[src/rtl/sensor_cmd_dispatch.sv]
// Sensor command dispatcher: parses 2-byte UART commands, starts one
// sensor channel and streams a 3-byte status/int/frac reply.
module sensor_cmd_dispatch #(
    parameter int         N_CH        = 4,
    parameter logic [7:0] MAX_REQ     = 8'h07,
    parameter int         TIMEOUT_CYC = 50_000_000,
    parameter int         GAP_CYC     = 5_000_000
) (
    input  logic              i_Clock,
    input  logic              i_Reset,
    input  logic              i_Rx_DV,
    input  logic [7:0]        i_Rx_Byte,
    output logic [7:0]        o_request,
    output logic [N_CH-1:0]   o_ch_en,
    input  logic [N_CH-1:0]   i_ch_done,
    input  logic [N_CH-1:0]   i_ch_err,
    input  logic [8*N_CH-1:0] i_ch_data_int,
    input  logic [8*N_CH-1:0] i_ch_data_frac,
    output logic              o_Tx_Start,
    output logic [7:0]        o_Tx_Byte,
    input  logic              i_Tx_Done,
    output logic              o_busy
);

    localparam int MAXP = (TIMEOUT_CYC > GAP_CYC) ? TIMEOUT_CYC : GAP_CYC;
    localparam int CW   = $clog2(MAXP) + 1;
    localparam int AW   = (N_CH > 1) ? $clog2(N_CH) : 1;

    typedef enum logic [2:0] {
        S_IDLE,
        S_GET_ADDR,
        S_CHECK,
        S_START,
        S_WAIT,
        S_LOAD,
        S_SEND,
        S_WAIT_TX
    } state_t;

    state_t        state_q, state_d;
    logic [7:0]    code_q, code_d;
    logic [7:0]    addr_q, addr_d;
    logic [7:0]    stat_q, stat_d;
    logic [7:0]    int_q, int_d;
    logic [7:0]    frac_q, frac_d;
    logic [1:0]    idx_q, idx_d;
    logic [CW-1:0] gap_q, gap_d;
    logic [CW-1:0] to_q, to_d;

    logic [AW-1:0] ch;
    logic          sel_done;
    logic          sel_err;
    logic [7:0]    sel_int;
    logic [7:0]    sel_frac;
    logic [7:0]    tx_byte;

    assign ch = addr_q[AW-1:0];

    // Only the addressed channel is visible to the FSM.
    always_comb begin
        sel_done = 1'b0;
        sel_err  = 1'b0;
        sel_int  = 8'h00;
        sel_frac = 8'h00;
        for (int k = 0; k < N_CH; k++) begin
            if (ch == AW'(k)) begin
                sel_done = i_ch_done[k];
                sel_err  = i_ch_err[k];
                sel_int  = i_ch_data_int[8*k +: 8];
                sel_frac = i_ch_data_frac[8*k +: 8];
            end
        end
    end

    always_comb begin
        unique case (idx_q)
            2'd0:    tx_byte = stat_q;
            2'd1:    tx_byte = int_q;
            default: tx_byte = frac_q;
        endcase
    end

    always_comb begin
        state_d = state_q;
        code_d  = code_q;
        addr_d  = addr_q;
        stat_d  = stat_q;
        int_d   = int_q;
        frac_d  = frac_q;
        idx_d   = idx_q;
        gap_d   = gap_q;
        to_d    = to_q;
        unique case (state_q)
            S_IDLE: begin
                if (i_Rx_DV) begin
                    code_d  = i_Rx_Byte;
                    gap_d   = '0;
                    state_d = S_GET_ADDR;
                end
            end
            S_GET_ADDR: begin
                if (i_Rx_DV) begin
                    addr_d  = i_Rx_Byte;
                    state_d = S_CHECK;
                end else if (gap_q == CW'(GAP_CYC - 1)) begin
                    state_d = S_IDLE;
                end else begin
                    gap_d = gap_q + CW'(1);
                end
            end
            S_CHECK: begin
                int_d  = 8'h00;
                frac_d = 8'h00;
                if (code_q > MAX_REQ) begin
                    stat_d  = 8'hFE;
                    state_d = S_LOAD;
                end else if (addr_q >= 8'(N_CH)) begin
                    stat_d  = 8'hFD;
                    state_d = S_LOAD;
                end else begin
                    state_d = S_START;
                end
            end
            S_START: begin
                to_d    = '0;
                state_d = S_WAIT;
            end
            S_WAIT: begin
                // Done is tested first so it beats a same-cycle timeout.
                if (sel_done) begin
                    state_d = S_LOAD;
                    if (sel_err) begin
                        stat_d = 8'h1F;
                        int_d  = 8'h00;
                        frac_d = 8'h00;
                    end else begin
                        stat_d = {1'b1, code_q[6:0]};
                        int_d  = sel_int;
                        frac_d = sel_frac;
                    end
                end else if (to_q == CW'(TIMEOUT_CYC - 1)) begin
                    stat_d  = 8'hFC;
                    int_d   = 8'h00;
                    frac_d  = 8'h00;
                    state_d = S_LOAD;
                end else begin
                    to_d = to_q + CW'(1);
                end
            end
            S_LOAD: begin
                idx_d   = 2'd0;
                state_d = S_SEND;
            end
            S_SEND: begin
                state_d = S_WAIT_TX;
            end
            S_WAIT_TX: begin
                if (i_Tx_Done) begin
                    if (idx_q == 2'd2) begin
                        state_d = S_IDLE;
                    end else begin
                        idx_d   = idx_q + 2'd1;
                        state_d = S_SEND;
                    end
                end
            end
            default: state_d = S_IDLE;
        endcase
    end

    always_ff @(posedge i_Clock) begin
        if (i_Reset) begin
            state_q <= S_IDLE;
            code_q  <= 8'h00;
            addr_q  <= 8'h00;
            stat_q  <= 8'h00;
            int_q   <= 8'h00;
            frac_q  <= 8'h00;
            idx_q   <= 2'd0;
            gap_q   <= '0;
            to_q    <= '0;
        end else begin
            state_q <= state_d;
            code_q  <= code_d;
            addr_q  <= addr_d;
            stat_q  <= stat_d;
            int_q   <= int_d;
            frac_q  <= frac_d;
            idx_q   <= idx_d;
            gap_q   <= gap_d;
            to_q    <= to_d;
        end
    end

    assign o_request  = (state_q == S_START || state_q == S_WAIT) ?
                        code_q : 8'h00;
    assign o_ch_en    = (state_q == S_START) ? (N_CH'(1) << ch) : '0;
    assign o_Tx_Start = (state_q == S_SEND);
    assign o_Tx_Byte  = (state_q == S_SEND || state_q == S_WAIT_TX) ?
                        tx_byte : 8'h00;
    assign o_busy     = (state_q != S_IDLE && state_q != S_GET_ADDR);

endmodule

[config.mk]
export PLATFORM = ihp-sg13g2
export DESIGN_NAME = sensor_cmd_dispatch
export DESIGN_NICKNAME = d
export VERILOG_FILES = /design/src/rtl/sensor_cmd_dispatch.sv
export SDC_FILE = /design/constraint.sdc
export NUM_CORES = 1
export LEC_CHECK = 0
export BUFFER_PORTS_ARGS = -buffer_cell sg13g2_buf_2
export CAP_MARGIN = 30
export CORE_MARGIN = 20
export CORE_UTILIZATION = 51
export CTS_BUF_LIST = sg13g2_buf_2 sg13g2_buf_4 sg13g2_buf_8
export CTS_CLUSTER_DIAMETER = 80
export DETAILED_ROUTE_END_ITERATION = 10
export PLACE_DENSITY = 0.75
export SLEW_MARGIN = 10
export SYNTH_ARGS = -nofsm -noshare
export SYNTH_HDL_FRONTEND = slang
export SYNTH_SLANG_ARGS = --single-unit
[constraint.sdc]
create_clock -name i_Clock -period 1.7 [get_ports i_Clock]
set_clock_uncertainty 0.05 [all_clocks]
set_input_delay 0.17 -clock i_Clock [delete_from_list [all_inputs] [get_ports i_Clock]]
set_output_delay 0.17 -clock i_Clock [all_outputs]
set_load 0.02 [all_outputs]
==> qor.csv, run 1 <==
stage,metric,value,unit
sta,hold_violations,0,
layout,final_cell_mix,"buf_2 (107), dfrbpq_1 (99), tiehi (99)",
worst_setup_path,crit_path_start_kind,flop,
synth,synth_warnings,1,
sta,final_max_slew_viol_count,0,
sta,min_period_over_period,92.41,%
layout,area_growth,19.38,%
worst_setup_path,reg2regPathDepth,6,
worst_setup_path,criticalPathCategory,reg2reg,
synth,syn_avg_cell_area,16.16,um2
worst_setup_path,regToRegSetupSlack,0.13,ns
die,die_h,186.9,um
power_and_ir_drop,max-vdd-ir-drop,4353,uV
clock_tree,clockBufferDepth,2,
die,num_rows,38,
flow_run,cap_violations,0,
synth,synthMuxAreaShare,8.543,%
power_and_ir_drop,powerDensity,384.9,nW/um2
clock_tree,cts_root_buffer,buf_8,
power_and_ir_drop,p_leak,549.9,nW
clock_tree,cts_buffers,17,
sta,setup_viol,0,
global_routing,grt_pass1_vias,5430,
place,dp.cells,892,
clock_tree,clk_latency,0.23,ns
layout,final_common_cell,buf_2,
place,port_buffers,105,
synth,synth-seq-area-share,44.08,%
worst_setup_path,r2r_end,gap_q[26],
sta,maxSlewHeadroom,85.86,%
global_routing,overflow,0,
layout,n_antenna_cell,0,
detailed_routing,firstDrtPassIters,4,
sta,rsz0062_at_grt,no,
layout,drive_gt1_share,16.11,%
clock_tree,cts_hold_buf,0,
die,num_tap_cells,0,
detailed_routing,post_drt_wl_per_cell,23.80,um
die,initial_core_util,52.32,%
worst_setup_path,worstPathMaxFanout,7,
worst_hold_path,hold_end,addr_q[1],
place,placed_area,12630,um2
synth,synth_compound_gate_area_share,10.89,%
status,outcome,finished with violations,
layout,fin_nets,998,
global_routing,grt_pass1_wl,34340,um
detailed_routing,initialDrtViolationCount,339,
synth,synth.cell_area,11000,um2
sta,tightestPinTransition,0.3546,ns
clock_tree,tritoncts,built,
synth,synthXorXnorAreaFrac,1.979,%
die,ios,106,
sta,clock.fmax,0.6366,GHz
die,die-area,34920,um2
global_routing,grt.total_usage,8.458,%
detailed_routing,route.detailed.drc,0,
synth,yosys.area_share.simple,28.27,%
place,gp_congestion,0.4677,
sta,fin_crit,1.571,ns
layout,fin_cells,925,
sta,drv_fanout,1,
place,dp_hpwl,17760,um
worst_hold_path,holdCritPathClass,in2reg,
clock_tree,cts.sinks,99,
detailed_routing,ant_nets,0,
status,violations,max-fanout violations,
worst_hold_path,holdPathStages,3,
detailed_routing,routed_wl,22010,um
layout,final_area,13130,um2
synth,synthFlopType,dfrbpq_1,
synth,synth_comb_area_leader,simple AND/OR/NAND/NOR gates,
detailed_routing,viasPerCell,5.914,
sta,setup-tns-final,0,ns
die,die_x,186.9,um
worst_setup_path,rr_startpoint,gap_q[8],
global_routing,grt_start_max_net_pins,17,
worst_setup_path,required,1.75,ns
clock_tree,clk_pin_slew,0.03,ns
worst_setup_path,crit_path_end_kind,flop,
synth,netlist_instances,681,
power_and_ir_drop,total_power,5.056,mW
detailed_routing,vias,5470,
global_routing,grt_antenna_before_repair,0,
clock_tree,htreeDepth,4,
worst_setup_path,cp.arrival,1.62,ns
worst_hold_path,min_from,i_Rx_Byte[1],
synth,synth.distinct_cells,36,
die,core,21030,um2
synth,synth_seq_cells,99,
[cell usage after synthesis, types with 4 or more instances]
library cell | number | area share [%]
nor2_1 | 78 | 5.1
buf_2 | 10 | 0.82
nor3_2 | 6 | 0.89
and3_1 | 9 | 1.0
buf_8 | 5 | 1.1
or3_1 | 5 | 0.58
a22oi_1 | 19 | 1.9
nand3b_1 | 9 | 1.0
and4_1 | 11 | 1.5
or2_1 | 7 | 0.58
nor2b_1 | 6 | 0.49
a21oi_2 | 4 | 0.53
xnor2_1 | 12 | 1.6
buf_1 | 28 | 1.8
o21ai_1 | 21 | 1.7
a221oi_1 | 9 | 1.2
and2_1 | 23 | 1.9
mux2_1 | 14 | 2.3
inv_1 | 29 | 1.4
or4_1 | 6 | 0.79
mux4_1 | 18 | 6.2
a21o_1 | 4 | 0.46
nand4_1 | 18 | 1.8
buf_4 | 7 | 0.92
a21oi_1 | 62 | 5.1
nor4_1 | 10 | 0.99
nand3_1 | 27 | 2.2
nor4_2 | 6 | 1.2
nor3_1 | 18 | 1.5
dfrbpq_1 | 99 | 44
nand2b_1 | 16 | 1.3
nand2_1 | 77 | 5.1
[how the worst max path moves through the flow]
stage                      endpoint  slack [ns]  startpoint  cells after the start
after floorplan            to_q[26]        0.28   addr_q[1]                      9
after global placement     gap_q[1]        0.11    gap_q[0]                      7
after CTS                 gap_q[26]        0.08    gap_q[0]                      7
after detailed placement  gap_q[26]        0.10    gap_q[0]                      7
final                     gap_q[26]        0.13    gap_q[8]                      6
after global routing      gap_q[20]        0.03    gap_q[8]                      6
[metrics by stage]
step | worst slack (ns) | util [%] | hold slack [ns]
finish | 0.1291 | 62.46 | 0.07098
global route | 0.02901 | 62.46 | 0.04807
CTS | 0.08059 | 62.29 | 0.04740
detailed placement | 0.1004 | 60.04 | 0.2440
global placement | 0.1099 | 60.04 | 0.2388
floorplan | 0.2833 | - | 0.2243
[metal layers]
metal	track usage (%)	up-vias	routed length, um
Metal1	-	2875	-
Metal2	23.19	2444	12290
Metal3	11.92	149	8986
Metal4	0	2	729
Metal5	0	-	5
[state kept, by name (all words and copies together), names as in the netlist]
signal / flops
gap_q: 27
addr_q: 8
state_q: 3
int_q: 8
idx_q: 2
stat_q: 8
to_q: 27
frac_q: 8
code_q: 8
[logic make-up (layout without fill, tap and decap cells)]
kind of cell	after synthesis	after routing
other cells	1	99
simple gates	335	335
compound gates	119	119
mux	32	32
xor+xnor	15	15
buf+inv	80	226
flops	99	99
[layout make-up]
class	count	area, um2
Sequential cell	99	4850
Clock buffer	17	401.0
Timing Repair Buffer	166	1462
Tie cell	99	718.5
Inverter	30	165.1
Fill cell	1106	7894
Clock inverter	13	70.76
Multi-Input combinational cell	501	5467
[power breakdown]
| part | total (mW) | internal, mW | switching (mW) |
|---|---|---|---|
| logic | 0.462 | 0.203 | 0.259 |
| clock network | 1.34 | 0.752 | 0.591 |
| registers | 3.25 | 3.22 | 0.0269 |
[worst max-delay path, cell delays in order, from the launching register on]
cell and delay [ns]:
dfrbpq_1 0.25, nand4_1 0.22, nor4_2 0.21, and4_1 0.29, nand3_1 0.15, or4_1 0.21
a21oi_2 0.07
[timing repair]
| item | in CTS | in global routing |
|---|---|---|
| gates resized for setup | 0 | 0 |
| endpoints found under the setup margin | 0 | 12 |
| setup buffers | 0 | 3 |
(Power assumes the default switching activity.)
==> run 2, diff against run 1 <==
--- a/config.mk
+++ b/config.mk
@@ -12,6 +12,7 @@
 export CTS_BUF_LIST = sg13g2_buf_2 sg13g2_buf_4 sg13g2_buf_8
 export CTS_CLUSTER_DIAMETER = 80
 export DETAILED_ROUTE_END_ITERATION = 10
+export GPL_TIMING_DRIVEN = 0
 export PLACE_DENSITY = 0.75
 export SLEW_MARGIN = 10
 export SYNTH_ARGS = -nofsm -noshare
==> constraint.sdc (replaced) <==
create_clock -name i_Clock -period 1.7 [get_ports i_Clock]
set_clock_uncertainty 0.05 [all_clocks]
set_input_delay 0.34 -clock i_Clock [delete_from_list [all_inputs] [get_ports i_Clock]]
set_output_delay 0.34 -clock i_Clock [all_outputs]
set_load 0.02 [all_outputs]
==> run 2 against run 1 <==
Effect of this change: the run still ends with max-fanout violations unresolved; combinational power up 17%; clock power hardly changed; sequential cell count unchanged; via count is 4.9% higher; power rose by 1.7%; fmax down 2.5%; critical path depth up 6; routed wire length rose by 10%.
==> qor.csv, run 2 (same netlist as run 1, synthesis figures left out) <==
stage,metric,value,unit
clock_tree,htreeDepth,4,
worst_setup_path,cpMaxStageDelayCell,mux4_1,
status,outcome,finished with violations,
detailed_routing,post_drt_wl_per_cell,25.16,um
clock_tree,cts_hold_buf,0,
layout,n_antenna_cell,0,
die,num_tap_cells,0,
sta,setup-tns-final,0,ns
clock_tree,cts.sinks,99,
die,ios,106,
clock_tree,tritoncts,built,
sta,hold_violations,0,
detailed_routing,route.detailed.drc,0,
sta,drv_fanout,1,
place,port_buffers,104,
place,dp_hpwl,19680,um
global_routing,overflow,0,
worst_setup_path,path_cells,buf_8 -> mux4_1 -> nor3_2 -> nor2_2 -> buf_4 -> buf_8 -> or2_1 -> buf_8 -> buf_8 -> buf_8 -> or4_1 -> nand2_1,
layout,drive_gt1_share,20.39,%
place,gp_congestion,0.4671,
worst_setup_path,worstPathMaxFanout,8,
worst_setup_path,cp.arrival,1.68,ns
power_and_ir_drop,powerDensity,376.6,nW/um2
clock_tree,clockBufferDepth,2,
die,initial_core_util,52.32,%
power_and_ir_drop,total_power,5.144,mW
flow_run,cap_violations,0,
layout,final_cell_mix,"buf_2 (129), tiehi (99), dfrbpq_1 (94)",
worst_hold_path,holdCritPathClass,in2reg,
detailed_routing,firstDrtPassIters,4,
layout,area_growth,24.16,%
worst_setup_path,crit_path_end_kind,flop,
status,violations,max-fanout violations,
layout,fin_cells,966,
worst_setup_path,crit_path_start_kind,flop,
worst_setup_path,cpMostUsedCell,buf_8,
power_and_ir_drop,p_leak,525.0,nW
clock_tree,clk_latency,0.23,ns
sta,maxSlewHeadroom,77.44,%
clock_tree,cts_root_buffer,buf_8,
sta,hold_ws,0.2374,ns
global_routing,grt_antenna_before_repair,0,
detailed_routing,ant_nets,0,
die,core,21030,um2
worst_setup_path,critPathBufInv,6,
worst_setup_path,required,1.77,ns
detailed_routing,vias,5737,
sta,tightestPinTransition,0.5657,ns
die,die_h,186.9,um
worst_setup_path,criticalPathCategory,reg2reg,
clock_tree,clk_pin_slew,0.03,ns
die,die_x,186.9,um
die,num_rows,38,
worst_setup_path,slowest_delay,0.27,ns
clock_tree,cts_buffers,17,
global_routing,grt_start_max_net_pins,17,
detailed_routing,viasPerCell,5.939,
power_and_ir_drop,max-vdd-ir-drop,11680,uV
sta,min_period_over_period,94.74,%
layout,reg_top3,"gap_q (27), to_q (27)",
layout,fin_nets,1039,
global_routing,grt.total_usage,9.440,%
layout,final_common_cell,buf_2,
sta,setup_viol,0,
die,die-area,34920,um2
sta,fin_crit,1.611,ns
worst_setup_path,critical-path-top-delay-family,simple AND/OR/NAND/NOR gates,
detailed_routing,routed_wl,24310,um
global_routing,grt_pass1_wl,37810,um
detailed_routing,initialDrtViolationCount,436,
sta,clock.fmax,0.6209,GHz
sta,final_max_slew_viol_count,0,
place,dp.cells,919,
global_routing,grt_pass1_vias,5770,
[run 2: cell count changes in the layout (fill, tap and decap cells not counted), sizes merged]
| cell | delta |
|---|---|
| buf | +41 |
[run 2: report_power, final]
group / switching (mW) / internal, mW / total [mW]
Combinational: 0.296 / 0.243 / 0.540
Clock: 0.605 / 0.753 / 1.36
Sequential: 0.0233 / 3.22 / 3.25
[run 2: area by class of cell]
class                           instances  area [um2]
Fill cell                            1084        7368
Multi-Input combinational cell        501        5509
Sequential cell                        99        4859
Timing Repair Buffer                  162        1466
Tie cell                               99       718.5
Buffer                                 45       471.7
Clock buffer                           17       401.0
Inverter                               30       165.1
Clock inverter                         13       70.76
[run 2: path summary, 6_finish.rpt]
path                 from  slack (ns)  depth (start not counted)         to
max             addr_q[1]        0.09                         12   to_q[11]
min          i_Rx_Byte[2]        0.24                          3  code_q[2]
max reg2reg     addr_q[1]        0.09                         12   to_q[11]
min reg2reg     addr_q[3]        0.25                          2  addr_q[3]
[run 2: worst min-delay path, cell delays in order]
cell     delay [ns]
buf_2          0.06
nand2_1        0.03
a21oi_1        0.05
[run 2: repair_timing]
action	in CTS	in global routing
resized for setup	18	24
setup buffers	11	11
setup endpoints to repair	54	64
pin swaps	5	8
[run 2: per-stage QoR]
stage	worst slack, ns	util, %	cell area [um2]
floorplan	0.2426	-	11710
global placement	0.06259	60.19	12660
detailed placement	-0.3370	61.43	12920
CTS	0.001953	64.34	13530
global route	-0.002319	64.96	13660
finish	0.08935	64.96	13660
[run 2: routing by layer]
layer | global-route usage (%) | vias up | wire (um)
Metal5 | 0 | - | 0
Metal4 | 0.06499 | 0 | 966
Metal3 | 13.86 | 163 | 10100
Metal2 | 25.10 | 2613 | 13240
Metal1 | - | 2961 | -
==> run 3, diff against run 2 <==
--- a/config.mk
+++ b/config.mk
@@ -9,10 +9,9 @@
 export CAP_MARGIN = 30
 export CORE_MARGIN = 20
 export CORE_UTILIZATION = 51
-export CTS_BUF_LIST = sg13g2_buf_2 sg13g2_buf_4 sg13g2_buf_8
+export CTS_BUF_LIST = sg13g2_buf_4 sg13g2_buf_8 sg13g2_buf_16
 export CTS_CLUSTER_DIAMETER = 80
 export DETAILED_ROUTE_END_ITERATION = 10
-export GPL_TIMING_DRIVEN = 0
 export PLACE_DENSITY = 0.75
 export SLEW_MARGIN = 10
 export SYNTH_ARGS = -nofsm -noshare
==> run 3 against run 2 <==
Effect of this change: the run still ends with max-fanout violations unresolved; sequential power hardly changed; clock power rose by 57%; sequential share of layout area rose by 0.47 points; fmax about the same; critical path depth decreased by 5; critical path type unchanged.
==> qor.csv, run 3 (same netlist as run 1, synthesis figures left out) <==
stage,metric,value,unit
sta,min_period_over_period,94.66,%
clock_tree,cts_root_buffer,buf_8,
detailed_routing,viasPerCell,5.814,
flow_run,cap_violations,0,
die,ios,106,
place,gp_congestion,0.4674,
sta,clock.fmax,0.6214,GHz
clock_tree,cts.sinks,99,
worst_setup_path,required,1.82,ns
detailed_routing,route.detailed.drc,0,
clock_tree,clk_pin_slew,0.03,ns
worst_setup_path,crit_path_start_kind,flop,
detailed_routing,firstDrtPassIters,5,
detailed_routing,post_drt_wl_per_cell,23.69,um
place,port_buffers,105,
sta,maxSlewHeadroom,85.97,%
sta,drv_fanout,1,
power_and_ir_drop,p_leak,539.5,nW
place,dp_hpwl,17730,um
worst_hold_path,holdCritPathClass,in2reg,
sta,hold_violations,0,
status,violations,max-fanout violations,
die,initial_core_util,52.32,%
die,die_x,186.9,um
sta,setup-tns-final,0,ns
die,num_tap_cells,0,
clock_tree,clockBufferDepth,2,
global_routing,grt_start_max_net_pins,17,
worst_setup_path,crit_path_end_kind,flop,
worst_setup_path,criticalPathCategory,reg2reg,
sta,setup_viol,0,
global_routing,grt.total_usage,8.595,%
layout,reg_top3,"gap_q (27), to_q (27)",
clock_tree,htreeDepth,4,
detailed_routing,routed_wl,21910,um
sta,tightestPinTransition,0.3517,ns
worst_setup_path,cp.arrival,1.72,ns
power_and_ir_drop,max-vdd-ir-drop,9322,uV
layout,drive_gt1_share,16.32,%
clock_tree,clk_latency,0.29,ns
worst_setup_path,worstPathMaxFanout,8,
sta,rsz0062_at_grt,no,
layout,n_antenna_cell,0,
die,die-area,34920,um2
sta,final_max_slew_viol_count,0,
layout,utilization,64.02,%
global_routing,overflow,0,
power_and_ir_drop,powerDensity,434.3,nW/um2
clock_tree,cts_buffers,17,
die,core,21030,um2
die,die_h,186.9,um
die,num_rows,38,
layout,fin_nets,998,
status,outcome,finished with violations,
global_routing,grt_antenna_before_repair,0,
layout,area_growth,22.36,%
global_routing,grt_pass1_wl,34920,um
detailed_routing,vias,5378,
sta,fin_crit,1.609,ns
global_routing,grt_pass1_vias,5485,
layout,final_cell_mix,"buf_2 (109), tiehi (99), dfrbpq_1 (98)",
layout,nFillCells,1087,
detailed_routing,ant_nets,0,
clock_tree,tritoncts,built,
layout,final_common_cell,buf_2,
detailed_routing,initialDrtViolationCount,314,
run 3: cell types whose count changed in the layout (fill, tap and decap cells not counted), sizes merged:
cell / change
buf: -41
run 3: per-layer routing:
layer	up-vias	part of all wire [%]	wire length (um)	GRT usage, %
Metal5	-	0	0	0
Metal3	118	40	8727	11.99
Metal2	2383	57	12570	23.62
Metal4	0	2.8	620	0.1040
Metal1	2877	-	-	-
run 3: power by group:
group | switching (mW) | internal, mW
Combinational | 0.256 | 0.197
Sequential | 0.0293 | 3.23
Clock | 0.706 | 1.43
Total | 0.992 | 4.85
run 3: critical path, cell delays in order (launching register included):
cell and delay (ns):
dfrbpq_1 0.23, nor4_2 0.25, and3_1 0.18, nand4_1 0.26
a21oi_2 0.23, buf_8 0.13, o21ai_1 0.07, a21oi_1 0.07
run 3: repair_timing:
action,in CTS,in global routing
hold buffers,0,0
resized for setup,0,2
pin swaps,0,2
setup buffers,2,3
setup endpoints to repair,5,25
run 3: area by class of cell:
| cell class | instances | area [um2] | area share [%] |
|---|---|---|---|
| clock inverter | 13 | 70.76 | 0.5256 |
| sequential | 99 | 4852 | 36.04 |
| clock buffer | 17 | 749.3 | 5.566 |
| inverter | 30 | 165.1 | 1.226 |
| multi-input combinational | 501 | 5467 | 40.61 |
| tie | 99 | 718.5 | 5.337 |
| timing repair buffer | 166 | 1441 | 10.70 |
run 3: through the flow:
stage | cells | hold WS (ns) | instance area, um2 | total power [mW] | setup slack [ns]
4_1_cts | 922 | 0.1543 | 13430 | 5.877 | 0.02805
6_report | 925 | 0.1720 | 13460 | 5.847 | 0.09074
3_5_place_dp | 890 | 0.2420 | 12590 | 3.726 | 0.03967
2_1_floorplan | 779 | 0.2243 | 11710 | 3.585 | 0.2426
5_1_grt | 925 | 0.1639 | 13460 | 6.022 | 0.0002656
3_3_place_gp | 890 | 0.2383 | 12590 | 3.714 | 0.06487
run 3: worst paths after layout:
kind	startpoint	end	slack, ns	cells after the start
worst max register to register	gap_q[6]	gap_q[25]	0.09	7
worst min register to register	addr_q[5]	addr_q[5]	0.25	2
worst max-delay path	gap_q[6]	gap_q[25]	0.09	7
worst min-delay path	i_Rx_Byte[7]	code_q[7]	0.17	3
